### src/rtl/fifo_wr_arbiter.sv
// fifo_wr_arbiter: round-robin burst arbiter for the async FIFO write port; FIFO_WR_ARB_STATS_EN adds per-requester write counters
module fifo_wr_arbiter #(
  parameter int NUM_REQ      = 4,
  parameter int REQ_IDX_W    = 2,
  parameter int MEMORY_WIDTH = 4,
  parameter int BURST_LEN    = 4,
  parameter int BURST_CNT_W  = 3
) (
  input  logic                            w_clk,
  input  logic                            wrst_n,
  input  logic [NUM_REQ-1:0]              req,
  input  logic [NUM_REQ*MEMORY_WIDTH-1:0] req_data,
  input  logic                            w_full,
`ifdef FIFO_WR_ARB_STATS_EN
  input  logic                            stats_clr,
  output logic [NUM_REQ*8-1:0]            wr_count,
`endif
  output logic [NUM_REQ-1:0]              gnt,
  output logic [REQ_IDX_W-1:0]            gnt_idx,
  output logic                            busy,
  output logic [NUM_REQ-1:0]              ack,
  output logic                            w_en,
  output logic [MEMORY_WIDTH-1:0]         wdata
);
  typedef enum logic {IDLE, GRANT} state_t;
  state_t                 state_q, state_d;
  logic [NUM_REQ-1:0]     gnt_q, gnt_d;
  logic [REQ_IDX_W-1:0]   owner_q, owner_d, last_q, last_d, pick, idx;
  logic [BURST_CNT_W-1:0] burst_cnt_q, burst_cnt_d;
  logic                   wr, rel, start;
  always_comb begin
    pick = last_q;
    idx  = '0;
    for (int i = NUM_REQ; i >= 1; i--) begin
      idx = REQ_IDX_W'((int'(last_q) + i) % NUM_REQ);
      if (req[idx]) pick = idx;
    end
  end
  always_comb begin
    start = state_q == IDLE && |req;
    wr    = state_q == GRANT && req[owner_q] && !w_full;
    rel   = state_q == GRANT && (!req[owner_q] || (wr && burst_cnt_q == BURST_CNT_W'(BURST_LEN - 1)));
    w_en  = wr;
    wdata = state_q == GRANT ? req_data[owner_q*MEMORY_WIDTH +: MEMORY_WIDTH] : '0;
    ack   = '0;
    ack[owner_q] = wr;
  end
  always_comb begin
    state_d     = start ? GRANT : rel ? IDLE : state_q;
    owner_d     = start ? pick : owner_q;
    last_d      = rel ? owner_q : last_q;
    burst_cnt_d = state_q == IDLE ? '0 : burst_cnt_q + BURST_CNT_W'(wr);
    gnt_d       = rel ? '0 : gnt_q;
    if (start) begin
      gnt_d       = '0;
      gnt_d[pick] = 1'b1;
    end
  end
  always_ff @(posedge w_clk or negedge wrst_n) begin
    if (!wrst_n) begin
      state_q     <= IDLE;
      gnt_q       <= '0;
      owner_q     <= '0;
      last_q      <= REQ_IDX_W'(NUM_REQ - 1);
      burst_cnt_q <= '0;
    end else begin
      state_q     <= state_d;
      gnt_q       <= gnt_d;
      owner_q     <= owner_d;
      last_q      <= last_d;
      burst_cnt_q <= burst_cnt_d;
    end
  end
  assign gnt     = gnt_q;
  assign gnt_idx = owner_q;
  assign busy    = state_q == GRANT;
`ifdef FIFO_WR_ARB_STATS_EN
  logic [NUM_REQ*8-1:0] wr_count_q, wr_count_d;
  always_comb begin
    wr_count_d = wr_count_q;
    for (int k = 0; k < NUM_REQ; k++)
      wr_count_d[k*8 +: 8] = stats_clr ? 8'd0 :
        wr_count_q[k*8 +: 8] + 8'(ack[k] && wr_count_q[k*8 +: 8] != 8'hff);
  end
  always_ff @(posedge w_clk or negedge wrst_n) begin
    if (!wrst_n) wr_count_q <= '0;
    else wr_count_q <= wr_count_d;
  end
  assign wr_count = wr_count_q;
`endif
endmodule

### config.mk
export PLATFORM = ihp-sg13g2
export DESIGN_NAME = fifo_wr_arbiter
export DESIGN_NICKNAME = d
export VERILOG_FILES = /design/src/rtl/fifo_wr_arbiter.sv
export SDC_FILE = /design/constraint.sdc
export NUM_CORES = 1
export LEC_CHECK = 0
export BUFFER_PORTS_ARGS = -buffer_cell sg13g2_buf_1
export CORE_AREA = 20 20 83 86
export DETAILED_ROUTE_END_ITERATION = 10
export DIE_AREA = 0 0 103 106
export PLACE_DENSITY = 0.73
export SYNTH_ARGS = -nofsm -noshare
export SYNTH_HDL_FRONTEND = slang
export SYNTH_SLANG_ARGS = --single-unit
export TNS_END_PERCENT = 1
### constraint.sdc
create_clock -name w_clk -period 1.77 [get_ports w_clk]
set_clock_uncertainty 0.2 [all_clocks]
set_input_delay 0.0885 -clock w_clk [delete_from_list [all_inputs] [get_ports w_clk]]
set_output_delay 0.0885 -clock w_clk [all_outputs]
set_load 0.05 [all_outputs]
# Yosys cells after proc, flatten, opt, wreduce, memory -nomap -nowiden
# Cells that the tools add are included.
classes:
  reduce_logical: 12
  muxes: 24
  multipliers: 0
  n_shift: 1
  n_lt_le_gt_ge: 8
  n_div: 0
  n_bitwise: 2
  n_eq_ne: 1
  add_sub_neg: 5
op_table:
  columns: ["cell", "count"]
  rows:
  - ["$lt 2x3->1 const B", 6]
  - ["$shiftx 16x5->4", 1]
  - ["$mux 4", 3]
  - ["$bmux 1 s2", 5]
  - ["$mux 1", 9]
  - ["$mux 2", 4]
  - ["$logic_and 1x1->1", 7]
  - ["$add 2x1->2 const B", 2]
  - ["$add 2x2->2 const B", 2]
  - ["$and 4x4->4", 1]
  - ["$demux 1 s2", 2]
  - ["$ge 2x1->1 const B", 2]
  - ["$reduce_or 4->1", 1]
  - ["$add 3x1->3", 1]
  - ["$eq 3x2->1 const B", 1]
  - ["$mux 3", 1]
  - ["$logic_not 1->1", 2]
  - ["$reduce_bool 2->1", 1]
  - ["$logic_or 1x1->1", 1]
  - ["$not 1->1", 1]
totals:
  elab_cells: 58
  ram_bits: 0
  ff_bits: 12
  n_memories: 0
  latchBits: 0
  mem_bits_ro: 0

# Logic depth before layout (Yosys ltp)
# Gate-level depths: netlist of run 1.
depth:
  ltp_word: 12
  mapped_depth: 6
  depth_no_buf: 4

# Worst setup path after synthesis of run 1
# Ideal clock, no wire load.
synth_timing:
  kind: "register -> register"
  startpoint: "reg owner_q[0] (netlist: gnt_idx[0])"
  endpoint: "reg last_q[1]"
  setup_time_ns: 0.119
  t_arrival_ns: 1.120
  synth_period_minus_slack_ns: 1.439
  path_buffers: 1
  t_required_ns: 1.451
  path_stages_with_launch: 6
  setup_slack_ns: 0.331
  cell_sequence: "dfrbpq_1 buf_16 mux4_1 nand2b_2 and2_2 mux2_1"
synth_via:
  elab_chain_len: 7
synth_rtl:
  columns: ["item", "line_no", "rtl"]
  rows:
  - ["start: declaration", "28", "logic [REQ_IDX_W-1:0] owner_q, owner_d, last_q, last_d, pick, idx;"]
  - ["start signal: assignment", "69", "owner_q <= owner_d;"]
  - ["$bmux 1 s2 (*)", "41, 42", null]
  - ["$mux 1 (implied by the code) (*)", "41, 42", null]
  - ["$logic_and 1x1->1 (2 in series)", "41", "wr = state_q == GRANT && req[owner_q] && !w_full;"]
  - ["$logic_and 1x1->1", "42", "rel = state_q == GRANT && (!req[owner_q] || (wr && burst_cnt_q == BURST_CNT_W'(BURST_LEN - 1)));"]
  - ["$logic_or 1x1->1 (*)", "42", null]
  - ["$logic_and 1x1->1 (*)", "42", null]
  - ["end signal: assignment", "64", "last_q <= REQ_IDX_W'(NUM_REQ - 1);"]
  - ["end signal: assignment", "70", "last_q <= last_d;"]
  - ["end: declaration", "28", null]
# Every way passes the cells marked *; elsewhere a longest branch is shown, timed or not. The select of a mux whose other input is x is not followed.
# A chain may end at the register's enable or synchronous reset.

# Final worst setup path of run 1
layout_timing:
  startpoint: "reg owner_q[0] (netlist: gnt_idx[0])"
  endpoint: "out wdata[0]"
layout_via:
  elab_chain_len: 2
layout_rtl:
  columns: ["item", "line_no", "rtl"]
  rows:
  - ["$shiftx 16x5->4", "44", "wdata = state_q == GRANT ? req_data[owner_q*MEMORY_WIDTH +: MEMORY_WIDTH] : '0;"]
  - ["$mux 4", "44", null]
  - ["end: declaration", "23", "output logic [MEMORY_WIDTH-1:0] wdata"]
# Every way passes these cells.

==> results.md, run 1 <==
- Starting density of the core: between 40 and 50%
- Most frequent cells in the layout: buf_1 (44), dfrbpq_1 (12), and2_1 (9), nand2_1 (9), o21ai_1 (6)
- Buf+Inv Stages, Crit Path: 2
- Worst path slowest cell: mux4_1
- Sw frac: roughly two fifths
- Largest net degree at the start of global routing: 9
- RSZ-0062 raised after global routing: false
- DIE HEIGHT: about 110 um
- Pins over their fanout limit: 0
- Hold endpoint: burst_cnt_q[0]
- Tap cells: 0
- Area delta synth->final: 17.6%
- Diode count: 0
- Worst setup EP type: output port
- Final hold slack: ~0.055 ns
- Comb pwr share: 53.1%
- R2R depth: 4
- First-pass GRT wire length: between 5 and 6 mm
- Req. time, crit path: ~1.5 ns
- Post-synth cell types: 29
- Peak supply drop: around 6.3 mV
- Seq/Total Area, Yosys: 38.6%
- Reg clk slew, reported paths: around 0.07 ns
- DRT Pass-1 Iters: 4
- Hold Path Class: in2reg
- Most common cell after layout, fill and taps aside: buf_1
- Worst slew margin: about nine tenths
- Crit path depth: 4
- Final total negative setup slack: 0 ns
- Die area: 10,900 um^2
- CP peak stage delay: approximately 0.29 ns
- Post-synthesis cell count: between 80 and 90
- Die Width: around 100 um
- Core ar.: roughly 3800 um^2
- Port-buffer cells: 38
- Status: completed
- Num CTS Buffers: 3
- Leading area contributor after synthesis: dfrbpq_1
- DRT iter0 DRCs: 34
- FILL cells: 240
- Hold_sp: w_full
- Period Utilization, post-route: about 85%
- Share of power burned in registers: roughly 41%
- CTS root buf: buf_2
- Worst Path Max Fanout: 8
- Final net count: 153
- Boundary Pins: 39
- Synth Warn #: 1
- WHS Path Cells: 4
- Number of global-route vias before repair: ~850
- CTS max path bufs: 2
- Setup Crit Path Kind: reg2out
- Gr ovfl total: 0
- Post-DP HPWL: roughly 3.1 mm
- RR Startpoint: busy
- CTS H-tree lvls: 1
- Syn Area/Cell: roughly 18 um^2
- GP Congestion: roughly 0.54
- Synth top area share: between 30% and 40%
- Detail Route Antenna Nets: 0
- Critical path arrival: between 1 and 1.5 ns
- CTS sink cnt: 12
- Number of remaining DRC errors: 0
- Latest clock arrival within the worst-skew pair: ~0.17 ns
- Static leakage: between 100 and 150 nW
- Row cnt: 16
- GRT Total Usage: just under 5%
- Detailed Route WL: roughly 3.6 mm
- F_max: ~660 MHz
- Syn Std Cell Area: between 1500 and 2000 um^2
- Cell Pwr Density: approximately 800 nW/um^2
- Final hold violations: 0
- CP cell instances: buf_1, mux4_1, and2_1, buf_1
- Number of max-slew violations in the final report: 0
- CP top delay family: buffers and inverters
- Least-Margin Pin Slew: between 0.2 and 0.3 ns
- WL/cell: ~28 um
- Share of cells above drive strength 1: 6.25%
- Seq cells post-synth: 12
- Period minus WS final: ~1.5 ns
- Leading post-synthesis cells by cell area: dfrbpq_1 (39%), mux4_1 (13%), and2_1 (5.4%), nand2_1 (4.3%), nand4_1 (3.6%)
- Synthesized Nets: ~110
- Final Setup Violations: 0
- R2r endpoint: last_q[1]
- Flop2flop setup slack: 0.45 ns
- P_int: about 860 uW
- Startpoint class of the critical path: flop
- TritonCTS clock tree: built
- Power share of the clock group: between 6 and 7%
- Initial antenna violation count: 0
- Vias: ~800
- Vias per cell: approximately 6.2
- Max-cap violation count: 0
- Critical path's most frequent cell: buf_1
- Switching power of the nets: approximately 600 uW
==> cell families after synthesis <==
group / count (synthesis) / synth area share (%)
AOI/OAI and AO/OA: 10 / 6.56
xor gates and xnor gates: 3 / 2.86
buffers and inverters: 8 / 7.27
DFF: 12 / 38.6
muxes: 8 / 16.1
and+or+nand+nor: 44 / 28.6
==> per-stage QoR <==
step	instance area, um^2	utilization [%]	cells	power (mW)	setup WS [ns]
floorplan	1520	-	85	1.26	0.331
global placement	1750	46.3	124	1.35	0.493
detailed placement	1750	46.3	124	1.37	0.466
CTS	1790	47.5	128	1.45	0.254
global route	1790	47.5	128	1.53	0.183
finish	1790	47.5	128	1.44	0.263
==> area by class of cell <==
class | count | area, um^2 | share of cell area (%)
multi-input combinational | 65 | 824 | 46.0
sequential | 12 | 588 | 32.8
timing repair buffer | 45 | 336 | 18.7
clock buffer | 3 | 27.2 | 1.52
inverter | 3 | 16.3 | 0.912
==> power by group through the flow <==
stage / clock (mW) / sequential [mW] / combinational [mW]
6_report: 0.0876 / 0.590 / 0.766
2_1_floorplan: 0 / 0.685 / 0.570
5_1_grt: 0.100 / 0.603 / 0.825
4_1_cts: 0.0887 / 0.590 / 0.776
3_3_place_gp: 0 / 0.589 / 0.758
3_5_place_dp: 0 / 0.596 / 0.776
==> timing repair <==
item                      in CTS  in global routing
resized for setup              0                  0
hold endpoints to repair       4                  0
setup buffers                  0                  0
hold buffers                   1                  0
==> routing by layer <==
layer | part of all wire, % | wire (um) | global-route usage [%]
Metal2 | 59 | 2150 | 14.0
Metal4 | 1.4 | 50 | 0
Metal5 | 0 | 0 | 0
Metal3 | 39 | 1430 | 6.62
==> worst max path at each step <==
stage	endpoint	slack, ns	start
after floorplan	last_q[1]	0.33	gnt_idx[0]
final	wdata[0]	0.26	gnt_idx[0]
after CTS	wdata[0]	0.25	gnt_idx[0]
after detailed placement	wdata[0]	0.47	gnt_idx[0]
after global routing	wdata[3]	0.18	gnt_idx[0]
after global placement	wdata[0]	0.49	gnt_idx[0]
==> state kept, by name, summed over array words and instances, names as in the netlist <==
signal	count
burst_cnt_q	3
busy	1
gnt	4
gnt_idx	2
last_q	2
==> synth_stat cells <==
cell and n:
nand4_1 5, inv_1 3, or2_1 2, buf_16 1, nand3b_1 2, dfrbpq_1 12, a21o_1 1, nand2b_2 1
xnor2_1 3, a221oi_1 1, nand3_1 4, nand2b_1 2, buf_2 2, nor2b_1 1, and2_1 9, nor3_1 1
and4_1 2, buf_8 1, mux4_1 5, and4_2 2, nor2b_2 1, nand2_1 9, buf_1 1, mux2_1 3
and2_2 1, a21oi_1 2, nor2_1 1, o21ai_1 6, nor4_1 1
==> worst min-delay path: cells and delay by family <==
| kind | cells | cell delay (ns) |
|---|---|---|
| AND/OR/NAND/NOR | 2 | 0.16 |
| XOR/XNOR | 1 | 0.06 |
| buffers and inverters | 1 | 0.09 |
(Power assumes the default switching activity.)
==> inputs of run 2 (changes only) <==
Settings changed: REMOVE_ABC_BUFFERS set to 1.
==> results.md, run 2 (synthesis results as in run 1) <==
- GRT Total Usage: 4.19% (-0.68 points)
- Port-buffer cells: 38 (unchanged)
- Starting density of the core: 40.3% (unchanged)
- Setup Crit Path Kind: reg2out
- R2R depth: 4 (unchanged)
- Final total negative setup slack: 0 ns (unchanged)
- Max reg flops: 4 (unchanged)
- Boundary Pins: 39 (unchanged)
- Gr busiest metal: Metal2
- Power share of the clock group: 5.9% (-0.2 points)
- Comb pwr share: 52.3% (-0.8 points)
- Die area: 10,900 um^2 (unchanged)
- Metal3 GRT Util: 5.17% (-1.4 points)
- Most frequent cells in the layout: buf_1 (44), dfrbpq_1 (12), and2_1 (9), nand2_1 (9), o21ai_1 (6)
- Core ar.: 3770 um^2 (unchanged)
- DRT Pass-1 Iters: 4 (unchanged)
- WL/cell: 26.4 um (-6.9%)
- Detail Route Antenna Nets: 0 (unchanged)
- Gr ovfl total: 0 (unchanged)
- Worst Path Max Fanout: 7 (-1)
- CTS sink cnt: 12 (unchanged)
- Period minus WS final: 1.49 ns (-0.0201 ns)
- Number of max-slew violations in the final report: 0 (unchanged)
- Die Width: 103 um (unchanged)
- CP cell instances: buf_1, mux4_1, and2_1, buf_1
- Share of power burned in registers: 41.8% (+0.9 points)
- Least-Margin Pin Slew: 0.307 ns (+0.0106 ns)
- Worst setup EP type: output port
- RSZ-0062 raised after global routing: false
- Area delta synth->final: 17.6% (unchanged)
- Critical path arrival: 1.20 ns (-0.02 ns)
- Req. time, crit path: 1.48 ns (about the same)
- Share of cells above drive strength 1: 6.25% (unchanged)
- Static leakage: 130 nW (+0.31%)
- Cell Pwr Density: 805 nW/um^2 (-0.13%)
- Worst path slowest cell: mux4_1
- Vias: 741 (-6.9%)
- Post-CTS setup buffer count: 0 (unchanged)
- Reg clk slew, reported paths: 0.06 ns (about the same)
- Metal3 wire len: 1.20 mm (-16%)
- Final net count: 153 (unchanged)
- Period Utilization, post-route: 84.0% (-1.1 points)
- Hold_sp: w_full
- Post-DP HPWL: 2.96 mm (-5.7%)
- CTS max path bufs: 2 (unchanged)
- Post-route insts no fill: 128 (unchanged)
- Initial antenna violation count: 0 (unchanged)
- Number of remaining DRC errors: 0 (unchanged)
- Most common cell after layout, fill and taps aside: buf_1
- Row cnt: 16 (unchanged)
- Largest net degree at the start of global routing: 9 (unchanged)
- WHS Path Cells: 4 (unchanged)
- Final Setup Violations: 0 (unchanged)
- GR Util Metal2: 12.8% (-1.2 points)
- Vias per cell: 5.79 (-6.9%)
- GR Util Metal4: 0% (unchanged)
- CP top delay family: buffers and inverters
- R2r endpoint: last_q[1]
- Diode count: 0 (unchanged)
- Buf+Inv Stages, Crit Path: 2 (unchanged)
- Fin util: 47.5% (unchanged)
- Latest clock arrival within the worst-skew pair: 0.16 ns (about the same)
- Detailed Route WL: 3.38 mm (-6.9%)
- TritonCTS clock tree: built
- Placed Area: 1750 um^2 (unchanged)
- P_int: 856 uW (about the same)
- Total power: 1.44 mW (-0.13%)
- DIE HEIGHT: 106 um (unchanged)
- Tap cells: 0 (unchanged)
- Switching power of the nets: 585 uW (-0.22%)
- Number of global-route vias before repair: 735 (-13%)
- Peak supply drop: 6.64 mV (+5.3%)
- Worst slew margin: 87.7% (-0.42 points)
- RR Startpoint: gnt_idx[0]
- Flop2flop setup slack: 0.43 ns (-0.02 ns)
- Post-route cell area: 1790 um^2 (unchanged)
- CTS H-tree lvls: 1 (unchanged)
- First-pass GRT wire length: 4.87 mm (-16%)
- Status: completed
- Sw frac: 40.6% (about the same)
- CP peak stage delay: 0.28 ns (about the same)
- DRT Metal2 WL: 2.11 mm (-1.8%)
- Metal4 WL: 60 um (+20%)
- Max-cap violation count: 0 (unchanged)
- GP Congestion: 0.551 (+2.6%)
- DRT iter0 DRCs: 55 (+62%)
- Startpoint class of the critical path: flop
- Critical path's most frequent cell: buf_1
- Resized Gates After CTS: 0 (unchanged)
- CTS root buf: buf_2
- Final hold violations: 0 (unchanged)
- Placed cells: 124 (unchanged)
- Pins over their fanout limit: 0 (unchanged)
- Hold endpoint: burst_cnt_q[0]
- F_max: 673 MHz (+1.4%)
- Hold Path Class: in2reg
- Num CTS Buffers: 3 (unchanged)
## run 2: power by group through the flow
stage	clock (mW)	combinational, mW	sequential [mW]
final	0.0849	0.753	0.603
after global routing	0.0965	0.803	0.615
after CTS	0.0879	0.760	0.604
after detailed placement	0	0.756	0.612
after global placement	0	0.740	0.605
after floorplan	0	0.459	0.722
## run 2: stage by stage
step | hold WS [ns] | setup slack, ns
4_1_cts | 0.0448 | 0.262
2_1_floorplan | -0.0145 | 0.231
6_report | 0.0545 | 0.283
3_3_place_gp | 0.0965 | 0.505
3_5_place_dp | 0.0927 | 0.448
5_1_grt | 0.0711 | 0.200
## run 2: cell type report
| class | instances | area (um^2) |
|---|---|---|
| fill | 238 | 1980 |
| multi-input combinational | 65 | 824 |
| sequential | 12 | 588 |
| timing repair buffer | 45 | 336 |
| clock buffer | 3 | 27.2 |
| inverter | 3 | 16.3 |
## run 2: tightest hold or removal path, delay by kind of cell
family                 cells  cell delay (ns)
buffers and inverters      1             0.08
AND/OR/NAND/NOR            2             0.16
XOR/XNOR                   1             0.06
## run 2: per-layer routing
metal / vias up / share of wire (%)
Metal1: 409 / -
Metal5: - / 0
Metal3: 11 / 36
Metal2: 321 / 63
Metal4: 0 / 1.8
## run 2: repair_timing
action	in CTS	in global routing
endpoints found under the setup margin	0	0
hold buffers	1	0
endpoints found under the hold margin	4	0
## run 2: worst max-delay path by stage
stage	slack, ns	cells past startpoint	start	end
6_report	0.28	4	gnt_idx[0]	wdata[3]
5_1_grt	0.20	4	gnt_idx[0]	wdata[3]
4_1_cts	0.26	4	gnt_idx[0]	wdata[3]
3_5_place_dp	0.45	4	gnt_idx[0]	last_q[1]
3_3_place_gp	0.50	4	gnt_idx[0]	wdata[0]
2_1_floorplan	0.23	4	gnt_idx[0]	last_q[1]
==> inputs of run 3 (changes only) <==
Settings changed: PLACE_DENSITY 0.73 to 0.75.
Clock period 1.77 ns to 1.3 ns, I/O delays scaled along.
==> results.md, run 3 (synthesis results as in run 1) <==
- Status: completed
- Boundary Pins: 39 (unchanged)
- Flop2flop setup slack: 0.09 ns (-0.34 ns)
- Row cnt: 16 (unchanged)
- CP top delay family: buffers and inverters
- Diode count: 0 (unchanged)
- Number of max-slew violations in the final report: 0 (unchanged)
- GP Congestion: 0.602 (+9.3%)
- Cell Pwr Density: 1090 nW/um^2 (+35%)
- Least-Margin Pin Slew: 0.322 ns (+0.0146 ns)
- Worst path slowest cell: mux4_1
- Comb pwr share: 55.8% (+3.5 points)
- TritonCTS clock tree: built
- Crit path launch: gnt_idx[0]
- FF/Latch Area: 588 um^2 (unchanged)
- Max-cap violation count: 0 (unchanged)
- Post-DP HPWL: 3.06 mm (+3.4%)
- Period Utilization, post-route: a little over nine tenths
- R2r endpoint: gnt[1]
- Number of global-route vias before repair: 838 (+14%)
- Worst setup EP type: output port
- First-pass GRT wire length: 5.75 mm (+18%)
- Worst Setup EP: wdata[2]
- Largest net degree at the start of global routing: 9 (unchanged)
- R2R depth: 3 (-1)
- CTS root buf: buf_2
- Share of cells above drive strength 1: 15.0% (+8.8 points)
- CP peak stage delay: 0.23 ns (-0.05 ns)
- Vias: 785 (+5.9%)
- Critical path arrival: 0.97 ns (-0.23 ns)
- Period minus WS final: approximately 1.2 ns
- Area delta synth->final: 22.8%
- Static leakage: 124 nW (-4.4%)
- Detailed Route WL: 3.55 mm (+5.2%)
- Worst Path Max Fanout: 5 (-2)
- Most common cell after layout, fill and taps aside: buf_1
- Post-CTS setup buffer count: 0 (unchanged)
- Number of remaining DRC errors: 0 (unchanged)
- Fin util: 49.5% (+2.1 points)
- F_max: roughly 810 MHz
- Setup slack after layout: 0.0699 ns (-0.213 ns)
- Power share of the clock group: 5.5% (-0.4 points)
- Initial antenna violation count: 0 (unchanged)
- P_int: 1.23 mW (+43%)
- Reg clk slew, reported paths: 0.06 ns (about the same)
- Sw frac: 39.6% (-1.0 points)
- Final Setup Violations: 0 (unchanged)
- Startpoint class of the critical path: flop
- Buf+Inv Stages, Crit Path: 2 (unchanged)
- Hold Path Class: in2reg
- Pins over their fanout limit: 0 (unchanged)
- Req. time, crit path: 1.03 ns (-0.45 ns)
- Gr ovfl total: 0 (unchanged)
- DRT iter0 DRCs: 61 (+11%)
- Setup Crit Path Kind: reg2out
- Latest clock arrival within the worst-skew pair: 0.16 ns (about the same)
- Final net count: 158 (+3.3%)
- GRT Total Usage: 4.79% (+0.60 points)
- Worst slack at placement: 0.102 ns (-0.346 ns)
- Total power: 2.03 mW (+41%)
- Core ar.: 3770 um^2 (unchanged)
- Detail Route Antenna Nets: 0 (unchanged)
- WL/cell: 26.7 um (+1.3%)
- Die area: 10,900 um^2 (unchanged)
- Final hold slack: 0.0325 ns (-0.0220 ns)
- DIE HEIGHT: 106 um (unchanged)
- FILL cells: 244 (+2.5%)
- Worst slew margin: 87.2% (-0.58 points)
- Starting density of the core: 40.3% (unchanged)
- Max reg flops: 4 (unchanged)
- Multi-input logic area: 824 um^2 (unchanged)
- Peak supply drop: 5.09 mV (-23%)
- Vias per cell: 5.90 (+2.0%)
- Crit path depth: 4 (unchanged)
- Switching power of the nets: 805 uW (+38%)
- Most frequent cells in the layout: buf_1 (37), buf_2 (13), dfrbpq_1 (12), and2_1 (9), nand2_1 (9)
- Tap cells: 0 (unchanged)
- Num CTS Buffers: 3 (unchanged)
- CTS H-tree lvls: 1 (unchanged)
- DRT Pass-1 Iters: 4 (unchanged)
- CTS max path bufs: 2 (unchanged)
- Port-buffer cells: 38 (unchanged)
- RR Startpoint: last_q[1]
- Final hold violations: 0 (unchanged)
- Share of power burned in registers: 38.7% (-3.1 points)
- Hold_sp: w_full
- CTS sink cnt: 12 (unchanged)
- RSZ-0062 raised after global routing: false
- CP cell instances: buf_4, mux4_1, and2_1, buf_2
- Die Width: 103 um (unchanged)
## run 3: cell types whose count changed in the layout (fill, tap and decap cells not counted)
| cell | delta |
|---|---|
| buf_8 | +1 |
| buf_2 | +10 |
| buf_4 | +1 |
| buf_1 | -7 |
## run 3: final cells by class
type	count	area share, %
multi-input cells	65	44.1
flip-flops and latches	12	31.5
repair buffers	50	22.1
clock buffers	3	1.46
inverters	3	0.874
## run 3: worst min path at each step
stage                                end  slack [ns]  depth (start not counted)
after floorplan           burst_cnt_q[0]       -0.04                          0
after global placement            gnt[1]        0.08                          2
after detailed placement          gnt[0]        0.09                          2
after CTS                 burst_cnt_q[0]        0.03                          4
after global routing      burst_cnt_q[0]        0.05                          4
final                     burst_cnt_q[0]        0.03                          4
## run 3: per-layer routing
metal	GRT usage, %	vias to the layer above	wire length (um)
Metal3	7.57	14	1800
Metal4	0	4	34
Metal5	0	-	10
Metal1	-	421	-
Metal2	12.3	346	1710
## run 3: worst reg2reg max path: cells and delay by family, from the launching register on
| family | cells | stage delay [ns] |
|---|---|---|
| AO/OA/AOI/OAI | 2 | 0.40 |
| flip-flops | 1 | 0.28 |
| multiplexers | 1 | 0.22 |
## run 3: power groups by stage
stage                     Clock, mW  Combinational [mW]  Sequential, mW
final                         0.112                1.13           0.787
after global routing          0.128                1.23           0.803
after CTS                     0.116                1.14           0.789
after detailed placement          0                1.11           0.799
after global placement            0                1.08           0.791
after floorplan                   0               0.625           0.984
## run 3: stage by stage
stage | std cells | instance area (um^2) | setup TNS (ns)
2_1_floorplan | 80 | 1430 | -1.19
3_3_place_gp | 129 | 1800 | 0
3_5_place_dp | 129 | 1800 | 0
4_1_cts | 133 | 1860 | 0
5_1_grt | 133 | 1870 | 0
6_report | 133 | 1870 | 0
## run 3: timing repair
action,4_1_cts,5_1_grt
hold buffers,1,0
resized for setup,8,3
endpoints found under the hold margin,4,0
setup endpoints to repair,8,8
